`src/rtl/uart_console_master.sv`:
```
// Wishbone master that configures a UART and then streams buffered bytes into
// its txdata register. Bytes arrive on a valid/ready port, are held in a small
// FIFO, and each is written only after a txdata poll shows the UART FIFO has room.
//
// Ports:
//   CLK_I, RST_I            clock, synchronous active-high reset
//   CYC_O STB_O WE_O ADR_O  Wishbone master request (registered)
//   DAT_O DAT_I ACK_I       Wishbone data out / read data / acknowledge
//   in_valid in_data        byte stream input
//   in_ready                byte stream ready (FIFO not full, low in reset)
//   init_done               UART div and txctrl written
//   busy                    FIFO holds bytes or a bus cycle is open
//   err                     sticky: some bus cycle timed out waiting for ACK_I
module uart_console_master #(
   parameter int unsigned FIFO_DEPTH  = 4,
   parameter int unsigned DIV_VALUE   = 86,
   parameter int unsigned NSTOP       = 0,
   parameter int unsigned RETRY_GAP   = 16,
   parameter int unsigned ACK_TIMEOUT = 255
) (
   input  logic        CLK_I,
   input  logic        RST_I,
   output logic        CYC_O,
   output logic        STB_O,
   output logic        WE_O,
   output logic [2:0]  ADR_O,
   output logic [31:0] DAT_O,
   input  logic [31:0] DAT_I,
   input  logic        ACK_I,
   input  logic        in_valid,
   input  logic [7:0]  in_data,
   output logic        in_ready,
   output logic        init_done,
   output logic        busy,
   output logic        err
);

   localparam int unsigned AW   = (FIFO_DEPTH > 1) ? $clog2(FIFO_DEPTH) : 1;
   localparam int unsigned CNTW = AW + 1;
   localparam int unsigned CW   = 16;

   localparam logic [2:0]    ADR_TXDATA = 3'd0;
   localparam logic [2:0]    ADR_TXCTRL = 3'd2;
   localparam logic [2:0]    ADR_DIV    = 3'd6;
   localparam logic [CW-1:0] ACK_LAST   = CW'(ACK_TIMEOUT - 1);
   localparam logic [CW-1:0] GAP_LAST   = CW'(RETRY_GAP - 1);
   localparam logic [31:0]   DIV_WORD   = {16'h0, 16'(DIV_VALUE)};
   localparam logic [31:0]   CTRL_WORD  = {30'h0, 1'(NSTOP), 1'b1};

   typedef enum logic [2:0] {
      S_BOOT, S_INIT_DIV, S_INIT_CTRL, S_IDLE, S_POLL, S_GAP, S_PUSH
   } state_e;

   state_e          state_q;
   logic [7:0]      mem_q [FIFO_DEPTH];
   logic [AW-1:0]   wr_ptr_q, rd_ptr_q;
   logic [CNTW-1:0] count_q;
   logic [CW-1:0]   cnt_q;
   logic            cyc_q, stb_q, we_q;
   logic [2:0]      adr_q;
   logic [31:0]     dat_q;
   logic            init_done_q, err_q;

   logic            fifo_full_c, push_c, pop_c, timeout_c, bus_done_c;
   logic            uart_full_c, remain_c;
   logic [7:0]      head_c;
   logic            unused_dat_c;

   // FIFO handshake and bus completion; a timeout completes the cycle like an ACK
   always_comb begin
      fifo_full_c = (count_q == CNTW'(FIFO_DEPTH));
      push_c      = in_valid && !fifo_full_c && !RST_I;
      timeout_c   = cyc_q && !ACK_I && (cnt_q == ACK_LAST);
      bus_done_c  = cyc_q && (ACK_I || timeout_c);
      pop_c       = (state_q == S_PUSH) && bus_done_c;
      uart_full_c = ACK_I && DAT_I[31];
      remain_c    = (count_q > CNTW'(1)) || push_c;
      head_c      = mem_q[rd_ptr_q];
   end

   assign unused_dat_c = ^DAT_I[30:0];

   assign in_ready  = !fifo_full_c && !RST_I;
   assign CYC_O     = cyc_q;
   assign STB_O     = stb_q;
   assign WE_O      = we_q;
   assign ADR_O     = adr_q;
   assign DAT_O     = dat_q;
   assign init_done = init_done_q;
   assign err       = err_q;
   assign busy      = (count_q != '0) || cyc_q;

   // Control FSM, FIFO storage and registered bus outputs
   always_ff @(posedge CLK_I) begin
      if (RST_I) begin
         state_q     <= S_BOOT;
         wr_ptr_q    <= '0;
         rd_ptr_q    <= '0;
         count_q     <= '0;
         cnt_q       <= '0;
         cyc_q       <= 1'b0;
         stb_q       <= 1'b0;
         we_q        <= 1'b0;
         adr_q       <= '0;
         dat_q       <= '0;
         init_done_q <= 1'b0;
         err_q       <= 1'b0;
      end else begin
         if (push_c) begin
            mem_q[wr_ptr_q] <= in_data;
            wr_ptr_q        <= wr_ptr_q + AW'(1);
         end
         if (pop_c) begin
            rd_ptr_q <= rd_ptr_q + AW'(1);
         end
         count_q <= count_q + CNTW'(push_c) - CNTW'(pop_c);
         if (timeout_c) begin
            err_q <= 1'b1;
         end
         // wait-cycle counter while a cycle is open
         if (cyc_q) begin
            cnt_q <= bus_done_c ? '0 : cnt_q + CW'(1);
         end

         // Bus states raise CYC_O on entry when coming from a non-bus state;
         // after a bus-to-bus hop CYC_O stays low for one cycle before relaunch.
         case (state_q)
            S_BOOT: begin
               state_q <= S_INIT_DIV;
               cyc_q   <= 1'b1;
               stb_q   <= 1'b1;
               we_q    <= 1'b1;
               adr_q   <= ADR_DIV;
               dat_q   <= DIV_WORD;
            end
            S_INIT_DIV: begin
               if (!cyc_q) begin
                  cyc_q <= 1'b1;
                  stb_q <= 1'b1;
                  we_q  <= 1'b1;
                  adr_q <= ADR_DIV;
                  dat_q <= DIV_WORD;
               end else if (bus_done_c) begin
                  cyc_q   <= 1'b0;
                  stb_q   <= 1'b0;
                  state_q <= S_INIT_CTRL;
               end
            end
            S_INIT_CTRL: begin
               if (!cyc_q) begin
                  cyc_q <= 1'b1;
                  stb_q <= 1'b1;
                  we_q  <= 1'b1;
                  adr_q <= ADR_TXCTRL;
                  dat_q <= CTRL_WORD;
               end else if (bus_done_c) begin
                  cyc_q       <= 1'b0;
                  stb_q       <= 1'b0;
                  init_done_q <= 1'b1;
                  state_q     <= S_IDLE;
               end
            end
            S_IDLE: begin
               if (count_q != '0) begin
                  state_q <= S_POLL;
                  cyc_q   <= 1'b1;
                  stb_q   <= 1'b1;
                  we_q    <= 1'b0;
                  adr_q   <= ADR_TXDATA;
                  dat_q   <= '0;
               end
            end
            S_POLL: begin
               if (!cyc_q) begin
                  cyc_q <= 1'b1;
                  stb_q <= 1'b1;
                  we_q  <= 1'b0;
                  adr_q <= ADR_TXDATA;
                  dat_q <= '0;
               end else if (bus_done_c) begin
                  cyc_q   <= 1'b0;
                  stb_q   <= 1'b0;
                  state_q <= uart_full_c ? S_GAP : S_PUSH;
               end
            end
            S_GAP: begin
               // relaunch on the last idle cycle so CYC_O is low exactly RETRY_GAP cycles
               if (cnt_q == GAP_LAST) begin
                  cnt_q   <= '0;
                  state_q <= S_POLL;
                  cyc_q   <= 1'b1;
                  stb_q   <= 1'b1;
                  we_q    <= 1'b0;
                  adr_q   <= ADR_TXDATA;
                  dat_q   <= '0;
               end else begin
                  cnt_q <= cnt_q + CW'(1);
               end
            end
            S_PUSH: begin
               if (!cyc_q) begin
                  cyc_q <= 1'b1;
                  stb_q <= 1'b1;
                  we_q  <= 1'b1;
                  adr_q <= ADR_TXDATA;
                  dat_q <= {24'h0, head_c};
               end else if (bus_done_c) begin
                  cyc_q   <= 1'b0;
                  stb_q   <= 1'b0;
                  state_q <= remain_c ? S_POLL : S_IDLE;
               end
            end
            default: state_q <= S_BOOT;
         endcase
      end
   end

endmodule

```
`config.mk`:
```
export PLATFORM = asap7
export DESIGN_NAME = uart_console_master
export DESIGN_NICKNAME = d
export VERILOG_FILES = /design/src/rtl/uart_console_master.sv
export SDC_FILE = /design/constraint.sdc
export NUM_CORES = 1
export LEC_CHECK = 0
export ABC_CLOCK_PERIOD_IN_PS = 880
export BUFFER_PORTS_ARGS = -buffer_cell BUFx2_ASAP7_75t_R
export CORE_ASPECT_RATIO = 1.75
export CORE_MARGIN = 3
export CORE_UTILIZATION = 50
export CORNER = BC
export CTS_CLUSTER_DIAMETER = 30
export DETAILED_ROUTE_END_ITERATION = 10
export HOLD_SLACK_MARGIN = 8.0
export PLACE_DENSITY = 0.78
export RECOVER_POWER = 50
export SLEW_MARGIN = 20
export SYNTH_ARGS = -nofsm -noshare
export SYNTH_HDL_FRONTEND = slang
export SYNTH_SLANG_ARGS = --single-unit
```
`constraint.sdc`:
```
# times in ps, capacitances in fF
create_clock -name CLK_I -period 880 [get_ports CLK_I]
set_clock_uncertainty 15 [all_clocks]
set_input_delay 44 -clock CLK_I [delete_from_list [all_inputs] [get_ports CLK_I]]
set_output_delay 44 -clock CLK_I [all_outputs]
set_load 2 [all_outputs]
```
`asap7_excerpts/config.mk`:
```
# Some lines of asap7/config.mk
# The design's config.mk overrides what is set with ?=.
export DONT_USE_CELLS          = *x1p*_ASAP7* *xp*_ASAP7*
export DONT_USE_CELLS          += SDF* ICG*
export MIN_ROUTING_LAYER       ?= M2
export MIN_CLK_ROUTING_LAYER   ?= M4
export MAX_ROUTING_LAYER       ?= M7
```
`asap7_excerpts/tech.lef`:
```
# Some lines of asap7/lef/asap7_tech_1x_201209.lef
LAYER M1
  TYPE ROUTING ;
  DIRECTION VERTICAL ;
  PITCH 0.036 ;
  WIDTH 0.018 ;
END M1
LAYER M2
  TYPE ROUTING ;
  DIRECTION HORIZONTAL ;
  WIDTH 0.018 ;
  PITCH 0.045 0.036 ;
END M2
LAYER M3
  TYPE ROUTING ;
  DIRECTION VERTICAL ;
  PITCH 0.036 ;
  WIDTH 0.018 ;
END M3
LAYER M4
  TYPE ROUTING ;
  DIRECTION HORIZONTAL ;
  PITCH 0.048 ;
  WIDTH 0.024 ;
END M4
LAYER M5
  TYPE ROUTING ;
  DIRECTION VERTICAL ;
  PITCH 0.048 ;
  WIDTH 0.024 ;
END M5
LAYER M6
  TYPE ROUTING ;
  DIRECTION HORIZONTAL ;
  PITCH 0.064 ;
  WIDTH 0.032 ;
END M6
LAYER M7
  TYPE ROUTING ;
  DIRECTION VERTICAL ;
  PITCH 0.064 ;
  WIDTH 0.032 ;
  TYPE ROUTING ;
  DIRECTION VERTICAL ;
END M7
# Some lines of asap7/lef/asap7sc7p5t_28_R_1x_220121a.lef
SITE asap7sc7p5t
  CLASS CORE ;
  SIZE 0.054 BY 0.270 ;
END asap7sc7p5t
```
`asap7_excerpts/setRC.tcl`:
```
# Some lines of asap7/setRC.tcl
# Resistance in kohm and capacitance in fF, per um of wire. Final timing uses extracted values instead.
set_layer_rc -layer M2 -resistance 4.62311E-02 -capacitance 1.84542E-01
set_layer_rc -layer M3 -resistance 3.63251E-02 -capacitance 1.53955E-01
set_layer_rc -layer M4 -resistance 2.03083E-02 -capacitance 1.89434E-01
set_layer_rc -layer M5 -resistance 1.93005E-02 -capacitance 1.71593E-01
set_layer_rc -layer M6 -resistance 1.18619E-02 -capacitance 1.76146E-01
set_layer_rc -layer M7 -resistance 1.25311E-02 -capacitance 1.47030E-01
set_wire_rc -signal -resistance 3.23151E-02 -capacitance 1.73323E-01
set_wire_rc -clock -resistance 5.13971E-02 -capacitance 1.44549E-01
```
`asap7_excerpts/cells.lib`:
```
/* Excerpt of the cell library that the flow read, with its values unchanged. It holds, for a
   selection of cell families, the type with the most total area after synthesis. It also covers
   part of the worst setup path after synthesis. Delay tables are given for some arcs of that path.
   Of an arc's conditions, only those that set its delay on the path are kept. Units and nominal
   conditions, the same in each file, are given once. Other cells, attributes and tables are
   omitted. */
/* asap7/lib/NLDM/asap7sc7p5t_AO_RVT_FF_nldm_211120.lib.gz */
library (asap7sc7p5t_AO_RVT_FF_nldm_211120) {
  delay_model : table_lookup;
  capacitive_load_unit (1,ff);
  leakage_power_unit : "1pW";
  time_unit : "1ps";
  voltage_unit : "1V";
  nom_temperature : 0;
  nom_voltage : 0.77;
  operating_conditions (PVT_0P77V_0C) {
    process : 1;
    temperature : 0;
    voltage : 0.77;
  }
  lu_table_template (delay_template_7x7_x1) {
    variable_1 : input_net_transition;
    variable_2 : total_output_net_capacitance;
  }
  cell (AO21x1_ASAP7_75t_R) {
    area : 0.08748;
    leakage_power () {
      value : 82.0151;
    }
    pin (Y) {
      direction : output;
      function : "(A1 * A2) + (B)";
      max_capacitance : 46.08;
    }
    pin (A1) {
      direction : input;
      capacitance : 0.620008;
    }
    pin (A2) {
      direction : input;
      capacitance : 0.634173;
    }
    pin (B) {
      direction : input;
      capacitance : 0.634463;
    }
  }
  cell (AOI21x1_ASAP7_75t_R) {
    area : 0.11664;
    pin (Y) {
      direction : output;
      function : "(!A1 * !B) + (!A2 * !B)";
      max_capacitance : 23.04;
      timing () {
        related_pin : "A1";
        timing_sense : negative_unate;
        timing_type : combinational;
        cell_rise (delay_template_7x7_x1) {
          index_1 ("5, 10, 20, 40, 80, 160, 320");
          index_2 ("0.36, 0.72, 1.44, 2.88, 5.76, 11.52, 23.04");
          values ( \
            "5.96814, 7.00437, 8.97875, 12.7661, 20.1556, 34.7842, 63.9627", \
            "6.90835, 8.06032, 10.0689, 13.8955, 21.3279, 36.0135, 65.1987", \
            "8.19471, 9.52115, 11.8893, 16.1288, 23.6446, 38.3999, 67.5834", \
            "10.0914, 11.7436, 14.5985, 19.5889, 28.0893, 42.9824, 72.2318", \
            "12.8026, 14.9031, 18.5292, 24.7752, 35.0048, 51.9836, 82.2085", \
            "16.9301, 19.694, 24.4606, 32.3027, 45.0723, 65.3918, 100.019", \
            "23.0616, 26.7893, 33.0203, 43.1364, 59.5542, 85.3671, 126.967" \
          );
        }
      }
    }
    pin (A1) {
      direction : input;
      capacitance : 1.23979;
    }
    pin (A2) {
      direction : input;
      capacitance : 1.08977;
    }
    pin (B) {
      direction : input;
      capacitance : 1.24162;
    }
  }
}
/* asap7/lib/NLDM/asap7sc7p5t_INVBUF_RVT_FF_nldm_220122.lib.gz */
library (asap7sc7p5t_INVBUF_RVT_FF_nldm_211120) {
  cell (BUFx2_ASAP7_75t_R) {
    area : 0.0729;
    leakage_power () {
      value : 86.9786;
    }
    pin (Y) {
      direction : output;
      function : "A";
      max_capacitance : 92.16;
    }
    pin (A) {
      direction : input;
      capacitance : 0.577042;
    }
  }
}
/* asap7/lib/NLDM/asap7sc7p5t_OA_RVT_FF_nldm_211120.lib.gz */
library (asap7sc7p5t_OA_RVT_FF_nldm_211120) {
  cell (OA211x2_ASAP7_75t_R) {
    area : 0.11664;
    leakage_power () {
      value : 109.87;
    }
    pin (Y) {
      direction : output;
      function : "(A1 * B * C) + (A2 * B * C)";
      max_capacitance : 92.16;
    }
    pin (A1) {
      direction : input;
      capacitance : 0.541166;
    }
    pin (A2) {
      direction : input;
      capacitance : 0.570419;
    }
    pin (B) {
      direction : input;
      capacitance : 0.437017;
    }
    pin (C) {
      direction : input;
      capacitance : 0.447261;
    }
  }
}
/* asap7/lib/NLDM/asap7sc7p5t_SIMPLE_RVT_FF_nldm_211120.lib.gz */
library (asap7sc7p5t_SIMPLE_RVT_FF_nldm_250407) {
  lu_table_template (delay_template_7x7) {
    variable_1 : input_net_transition;
    variable_2 : total_output_net_capacitance;
  }
  cell (AND2x2_ASAP7_75t_R) {
    area : 0.08748;
    cell_leakage_power : 91.3895;
    leakage_power () {
      value : 91.3895;
    }
    pin (Y) {
      direction : output;
      function : "(A * B)";
      max_capacitance : 92.16;
    }
    pin (A) {
      direction : input;
      capacitance : 0.565527;
    }
    pin (B) {
      direction : input;
      capacitance : 0.577011;
    }
  }
  cell (FAx1_ASAP7_75t_R) {
    area : 0.20412;
    pin (CON) {
      direction : output;
      function : "(!A * !B) + (!A * !CI) + (!B * !CI)";
      max_capacitance : 46.08;
      timing () {
        related_pin : "CI";
        timing_sense : negative_unate;
        timing_type : combinational;
        when : "(A * !B)";
        cell_fall (delay_template_7x7) {
          index_1 ("5, 10, 20, 40, 80, 160, 320");
          index_2 ("0.72, 1.44, 2.88, 5.76, 11.52, 23.04, 46.08");
          values ( \
            "10.9892, 14.0294, 19.9788, 31.7355, 55.1373, 101.879, 195.346", \
            "12.4386, 15.5025, 21.48, 33.2613, 56.6808, 103.44, 196.913", \
            "15.3452, 18.5059, 24.4997, 36.3204, 59.7828, 106.553, 200.036", \
            "19.2568, 23.4233, 30.4684, 42.4802, 65.9482, 112.765, 206.252", \
            "24.2047, 29.6151, 38.8998, 53.9053, 78.3794, 125.249, 218.742", \
            "30.1801, 37.2975, 49.3791, 69.267, 100.411, 150.234, 243.798", \
            "37.2115, 46.3424, 62.2412, 88.3059, 129.615, 193.806, 293.949" \
          );
        }
      }
    }
    pin (SN) {
      direction : output;
      function : "(A * B * !CI) + (A * !B * CI) + (!A * B * CI) + (!A * !B * !CI)";
      max_capacitance : 46.08;
    }
    pin (A) {
      direction : input;
      capacitance : 2.04328;
    }
    pin (B) {
      direction : input;
      capacitance : 2.24198;
    }
    pin (CI) {
      direction : input;
      capacitance : 1.65129;
    }
  }
  cell (XNOR2x2_ASAP7_75t_R) {
    area : 0.16038;
    pin (Y) {
      direction : output;
      function : "(A * B) + (!A * !B)";
      max_capacitance : 92.16;
      timing () {
        related_pin : "B";
        timing_sense : non_unate;
        timing_type : combinational;
        cell_rise (delay_template_7x7) {
          index_1 ("5, 10, 20, 40, 80, 160, 320");
          index_2 ("1.44, 2.88, 5.76, 11.52, 23.04, 46.08, 92.16");
          values ( \
            "20.2804, 22.5535, 26.6155, 34.3538, 49.5949, 79.9903, 140.713", \
            "21.748, 24.0141, 28.081, 35.8203, 51.0566, 81.4498, 142.173", \
            "24.3823, 26.647, 30.717, 38.4573, 53.7024, 84.1071, 144.818", \
            "27.984, 30.251, 34.3231, 42.0639, 57.2969, 87.6904, 148.423", \
            "33.1852, 35.4639, 39.5367, 47.2814, 62.5536, 92.9038, 153.617", \
            "40.6356, 42.9341, 47.0218, 54.7773, 70.0252, 100.459, 161.107", \
            "51.6216, 53.9281, 58.0407, 65.8239, 81.1063, 111.496, 172.279" \
          );
        }
      }
    }
    pin (A) {
      direction : input;
      capacitance : 1.08224;
    }
    pin (B) {
      direction : input;
      capacitance : 1.01434;
    }
  }
}
/* asap7/lib/NLDM/asap7sc7p5t_SEQ_RVT_FF_nldm_220123.lib */
library (asap7sc7p5t_SEQ_RVT_FF_nldm_220123) {
  cell (DFFHQNx1_ASAP7_75t_R) {
    area : 0.2916;
    leakage_power () {
      value : 150.698;
    }
    pin (QN) {
      direction : output;
      function : "IQN";
      max_capacitance : 46.08;
    }
    pin (CLK) {
      direction : input;
      capacitance : 0.52201;
    }
    pin (D) {
      direction : input;
      capacitance : 0.62135;
    }
    ff (IQN,IQNN) {
      clocked_on : "CLK";
      next_state : "!D";
    }
  }
}
```
# After elaboration in Yosys (flattened, before gate mapping)

Memory sizes are Yosys's and may differ from the RTL's. A register that Yosys moved wholly into a read port is not among the register bits.
Cells that the tools add are included.

Flip-flop bits (word level): 66
Bits in writable memories: 32
Bits of input ports: 44
Output and inout bits: 42
Logic and storage cells: 124
Memories: 1

Memories:

| name  | words | bits a word | rd ports | clocked after memory_dff | wr ports | line | text |
|---|---|---|---|---|---|---|---|
| mem_q | 4     | 8           | 1        | 1                        | 1        | 55   | `logic [7:0] mem_q [FIFO_DEPTH];` |

Add/sub/neg operators: 5
Magnitude comparators: 1
Equality and inequality tests: 26
Muxes and demuxes: 48
Reductions and logical operators: 31

Operator list:

| kind                    | number |
|---|---|
| $pmux W32 S7            | 1 |
| $mux W32                | 6 |
| $mux W16                | 4 |
| $mux W3                 | 16 |
| $ne A2 B2 Y1 const B    | 16 |
| $pmux W3 S7             | 1 |
| $pmux W3 S6             | 1 |
| $add A16 B1 Y16 const B | 1 |
| $eq A16 B4 Y1 const B   | 1 |
| $eq A16 B8 Y1 const B   | 1 |
| $mux W1                 | 13 |
| $eq A3 B3 Y1 const B    | 4 |
| $reduce_and A10 Y1      | 1 |
| $logic_and A1 B1 Y1     | 8 |
| $pmux W1 S4             | 2 |
| $reduce_and A7 Y1       | 1 |
| $reduce_bool A7 Y1      | 1 |
| $eq A3 B2 Y1 const B    | 2 |
| $mux W2                 | 3 |
| $reduce_and A3 Y1       | 2 |
| $reduce_and A6 Y1       | 1 |
| $reduce_bool A6 Y1      | 1 |
| $pmux W1 S5             | 1 |
| $reduce_and A5 Y1       | 1 |
| 17 further kinds        | 22 |

# Longest topological paths before layout

Word-level depth: 9
Gate-level depth with buffers: 10
Mapped depth without buffers: 9

# Worst setup path after synthesis

OpenSTA, ideal clock, no wires.

Kind: reg2reg
Start point: reg cnt_q[5]
End point: reg count_q[2]
Library setup time: 15.0 ps
Data arrival time: 277.6 ps
Required time: 850.0 ps
Path slack: 572.4 ps
Cell stages (with the launch flop): 10
Buffers on the path: 0
Period minus slack after synthesis: 307.6 ps
Cell sequence: DFFHQNx1 OR4x1 OR5x1 OR4x2 AO21x1 AOI21x1 FAx1 XNOR2x2 XNOR2x2 AND2x2

Cells in the longest elaborated chain, start to end: 6

Ends and longest elaborated chain:

| element                | line | text |
|---|---|---|
| start, declared        | 58   | `logic [CW-1:0] cnt_q;` |
| start signal, assigned | 122  | `cnt_q <= bus_done_c ? '0 : cnt_q + CW'(1);` |
| start signal, assigned | 197  | `cnt_q <= cnt_q + CW'(1);` |
| $eq A16 B8 Y1          | 73   | `timeout_c = cyc_q && !ACK_I && (cnt_q == ACK_LAST);` |
| $logic_and A1 B1 Y1    | 73   |  |
| $logic_or A1 B1 Y1     | 74   | `bus_done_c = cyc_q && (ACK_I \|\| timeout_c);` |
| $logic_and A1 B1 Y1    | 74   |  |
| $logic_and A1 B1 Y1    | 75   | `pop_c = (state_q == S_PUSH) && bus_done_c;` |
| $sub A3 B1 Y3          | 116  | `count_q <= count_q + CNTW'(push_c) - CNTW'(pop_c);` |
| end signal, assigned   | 116  |  |
| end, declared          | 57   | `logic [CNTW-1:0] count_q;` |

No other way between the ends.
A chain may end at the register's enable or synchronous reset.

# Final worst setup path

Start point: reg state_q[0]
End point: reg count_q[2]

Cells in the longest elaborated chain, start to end: 3

Ends and longest elaborated chain:

| element                | line | text |
|---|---|---|
| start, declared        | 54   | `state_e state_q;` |
| start signal, assigned | 183  | `state_q <= uart_full_c ? S_GAP : S_PUSH;` |
| start signal, assigned | 210  | `state_q <= remain_c ? S_POLL : S_IDLE;` |
| $eq A3 B3 Y1           | 75   |  |
| $logic_and A1 B1 Y1    | 75   |  |
| $sub A3 B1 Y3          | 116  |  |

No other way between the ends.

# The excerpt's cells in the synthesized netlist

Instances and area:

| cell type        | number | area (um^2) |
|---|---|---|
| DFFHQNx1         | 75     | 21.870 |
| BUFx2            | 50     | 3.645 |
| AO21x1           | 38     | 3.324 |
| OA211x2          | 25     | 2.916 |
| AND2x2           | 27     | 2.362 |
| XNOR2x2          | 8      | 1.283 |
| AOI21x1          | 8      | 0.933 |
| FAx1             | 1      | 0.204 |
| other types (24) | 245    | 23.795 |
| all cells        | 477    | 60.332 |

# Cell delays on the worst setup path before layout

OpenSTA, ideal clock, no wires.

Kind: reg2reg
Clock arrival at the launching flip-flop: 0.0 ps

Arcs:

| cell type | arc       | edge in and out | slew at the input (ps) | load capacitance (fF) | cell delay (ps) | output arrival (ps) |
|---|---|---|---|---|---|---|
| DFFHQNx1  | CLK to QN | rise to fall    | 0.0                    | 4.44                  | 44.8            | 44.8 |
| OR4x1     | B to Y    | fall to fall    | 32.0                   | 2.18                  | 34.5            | 79.4 |
| OR5x1     | C to Y    | fall to fall    | 17.7                   | 4.23                  | 44.4            | 123.7 |
| OR4x2     | D to Y    | fall to fall    | 29.0                   | 4.41                  | 41.1            | 164.8 |
| AO21x1    | A1 to Y   | fall to fall    | 20.0                   | 3.48                  | 26.1            | 190.9 |
| AOI21x1   | A1 to Y   | fall to rise    | 20.4                   | 1.65                  | 12.6            | 203.5 |
| FAx1      | CI to CON | rise to fall    | 19.8                   | 0.92                  | 16.2            | 219.6 |
| XNOR2x2   | B to Y    | fall to rise    | 24.2                   | 1.01                  | 24.5            | 244.1 |
| XNOR2x2   | B to Y    | rise to rise    | 8.2                    | 0.58                  | 19.9            | 264.0 |
| AND2x2    | B to Y    | rise to rise    | 6.7                    | 0.62                  | 13.6            | 277.6 |

Data arrival time: 277.6 ps
Required time: 850.0 ps
Path slack: 572.4 ps

==> metrics.cfg <==
[outcome]
status = complete, no violations

[logic_synthesis]
synth_warnings = 1
yosys-top-cells-area = DFFHQNx1, BUFx2, AO21x1
syn-cell-area_um2 = 60.3
syn_avg_cell_area_um2 = 0.126
ys_seq_area_share_pct = 36.2
yosysUniqueCellTypes = 32
synth_cells = 477
yosys_register_bits = 75
synth_top_area_share_pct = 36.2
synth_top_cell_by_area = DFFHQNx1

[placed_design]
hpwl_um = 955
gp_congestion = 0.517
dp.cells = 582
port_buffers = 29

[setup_path]
r2r_end = count_q[2]
critPathLaunch = state_q[0]
reg2regPathDepth = 9
cp-start-kind = flip-flop
criticalPathCategory = reg -> reg
required_ps = 905
crit_path_end_kind = flip-flop
regToRegSetupSlack_ps = 535
cp_max_fo = 16
regToRegStartpoint = state_q[0]
worst_ep_arrival_time_ps = 370

[timing]
setup_violations = 0
fin_crit_sh_pct = 39.2
tns_ps = 0
period_minus_slack_ps = 345
max_clock_freq_ghz = 2.90
slew_violations = 0
finalHoldViolCount = 0
slew_headroom_pct = 36.9
tightest_slew_ps = 202
rsz0062_at_grt = false

[worst_hold_path]
hold_end = DAT_O[7]
hold_path_class = in -> reg
min_path_cells = 2
hold_start = RST_I

[floorplanning]
io_pins = 86
die_area_um2 = 294
coreArea_um2 = 116
die_x_um = 14.3
die_h_um = 20.5
num_rows = 52
initial_utilization_pct = 52.0

[finish]
layout_common_cells = DFFHQNx1, INVx1, BUFx2
antennaDiodeCount = 0
drive_gt1_share_pct = 29.7
area_growth_pct = 8.97
layout.cells.most_common = DFFHQNx1
fin_cells = 613
fillers = 600
fin_nets = 549

[drt]
drt-pass1-iter-count = 4
dr_total_vias = 4155
drcViolationCount = 0
viasPerCell = 6.78
wire_per_inst_um = 2.03
final_antenna_net_count = 0
drtIter0Drc = 148
routed_wl_um = 1250

[global_routing]
grt_pass1_wl_um = 1930
globalRouteTotalUtil_pct = 4.98
grt_max_degree = 33
overflow = 0
grt_pass1_vias = 3950

[clocking]
post_cts_resized = 0
cts_tree = done
clock-sinks = 75
root_buffer = BUFx4
numCtsBuffers = 9
htree_levels = 3
insertion_delay_ps = 48
path_clk_slew_ps = 19
clk_path_buf_depth = 2

[power]
peakVddDrop_v = 0.00157
p_leak_nw = 38.8
powerDensity_nw_per_um2 = 6890

[flow_run]
drv_cap = 0

[worst max-delay path: stages, from the launching register on]
cell and delay, ps:
DFFHQNx1 80, INVx1 36, OR3x1 41, OR4x1 43, AO21x1 29, AOI21x1 13, FAx1 17, XNOR2x2 25
XNOR2x2 20, AND2x2 14
[where the power goes]
part | switching, mW | internal (mW)
sequential | 0.0285 | 0.174
combinational | 0.0735 | 0.0762
clock | 0.0491 | 0.0516
total | 0.151 | 0.302
[final cells by class]
cell class / instances / area (um^2) / area share (%)
clock buffers: 12 / 1.66 / 2.53
clock inverters: 4 / 0.350 / 0.532
inverters: 54 / 2.36 / 3.59
multi-input cells: 295 / 32.2 / 48.9
flip-flops and latches: 75 / 21.9 / 33.3
well taps: 104 / 3.03 / 4.61
tie cells: 25 / 1.09 / 1.66
repair buffers: 44 / 3.21 / 4.88
[cell families after synthesis]
group	count (synthesis)	synth area share, %
other	1	0.0725
flip-flops	75	36.2
adder cells (fa/ha/maj)	1	0.338
buffers and inverters	106	10.3
AO/OA/AOI/OAI	117	23.9
AND/OR/NAND/NOR	167	26.5
XOR/XNOR	10	2.66
[worst max-delay path by stage]
| stage | endpoint | slack, ps |
|---|---|---|
| 3_5_place_dp | count_q[2] | 537 |
| 2_1_floorplan | count_q[2] | 572 |
| 5_1_grt | count_q[2] | 528 |
| 4_1_cts | count_q[2] | 540 |
| 6_report | count_q[2] | 535 |
| 3_3_place_gp | count_q[2] | 540 |
[metal layers]
| layer | wire length (um) | GRT usage [%] | vias to the layer above | part of all wire [%] |
|---|---|---|---|---|
| M1 | - | - | 1673 | - |
| M2 | 386 | 8.41 | 2224 | 31 |
| M3 | 730 | 12.1 | 206 | 59 |
| M4 | 97 | 2.05 | 52 | 7.8 |
| M5 | 32 | 1.11 | 0 | 2.6 |
| M6 | 0 | 0 | 0 | 0 |
| M7 | 0 | 0 | - | 0 |
[Yosys cell counts]
| cell | instances |
|---|---|
| DFFHQNx1 | 75 |
| INVx1 | 54 |
| BUFx2 | 50 |
| AO21x1 | 38 |
| AND2x2 | 27 |
| NAND2x1 | 26 |
| OA211x2 | 25 |
| NOR2x1 | 23 |
| AND3x1 | 21 |
| AND4x1 | 18 |
| OAI21x1 | 15 |
| OR3x1 | 12 |
| AND5x1 | 10 |
| OR5x1 | 10 |
| AO31x2 | 8 |
| AOI211x1 | 8 |
| AOI21x1 | 8 |
| OA21x2 | 8 |
| XNOR2x2 | 8 |
| OR2x2 | 7 |
| OR4x1 | 6 |
| NAND3x1 | 5 |
| OA31x2 | 4 |
| OR4x2 | 2 |
| XOR2x2 | 2 |
| AO221x1 | 1 |
| AOI221x1 | 1 |
| BUFx3 | 1 |
| BUFx6f | 1 |
| FAx1 | 1 |
| OA222x2 | 1 |
| TIELOx1 | 1 |
[flip-flops by register name, indices dropped and copies added, names as in the netlist, named ones only]
| signal | count |
|---|---|
| ADR_O | 2 |
| CYC_O | 1 |
| DAT_O | 8 |
| STB_O | 1 |
| WE_O | 1 |
| cnt_q | 16 |
| count_q | 3 |
| err | 1 |
| init_done | 1 |
| mem_q | 32 |
| rd_ptr_q | 2 |
| state_q | 3 |
| wr_ptr_q | 2 |
[metrics by stage]
step / setup slack (ps) / hold slack [ps] / area, um^2 / util [%] / power [mW]
after floorplan: 572 / 20.3 / 61.4 / - / 0.338
after global placement: 540 / 21.0 / 62.7 / 54.0 / 0.353
after detailed placement: 537 / 21.4 / 62.7 / 54.0 / 0.355
after CTS: 540 / 8.36 / 65.5 / 56.5 / 0.454
after global routing: 528 / 8.31 / 65.7 / 56.7 / 0.466
final: 535 / 9.40 / 65.7 / 56.7 / 0.453
[repair_timing]
action                                 CTS  global route
setup buffers                            0             0
endpoints found under the hold margin   25             3
hold buffers                            12             3
Note: power is estimated with default switching activity, not from simulation.
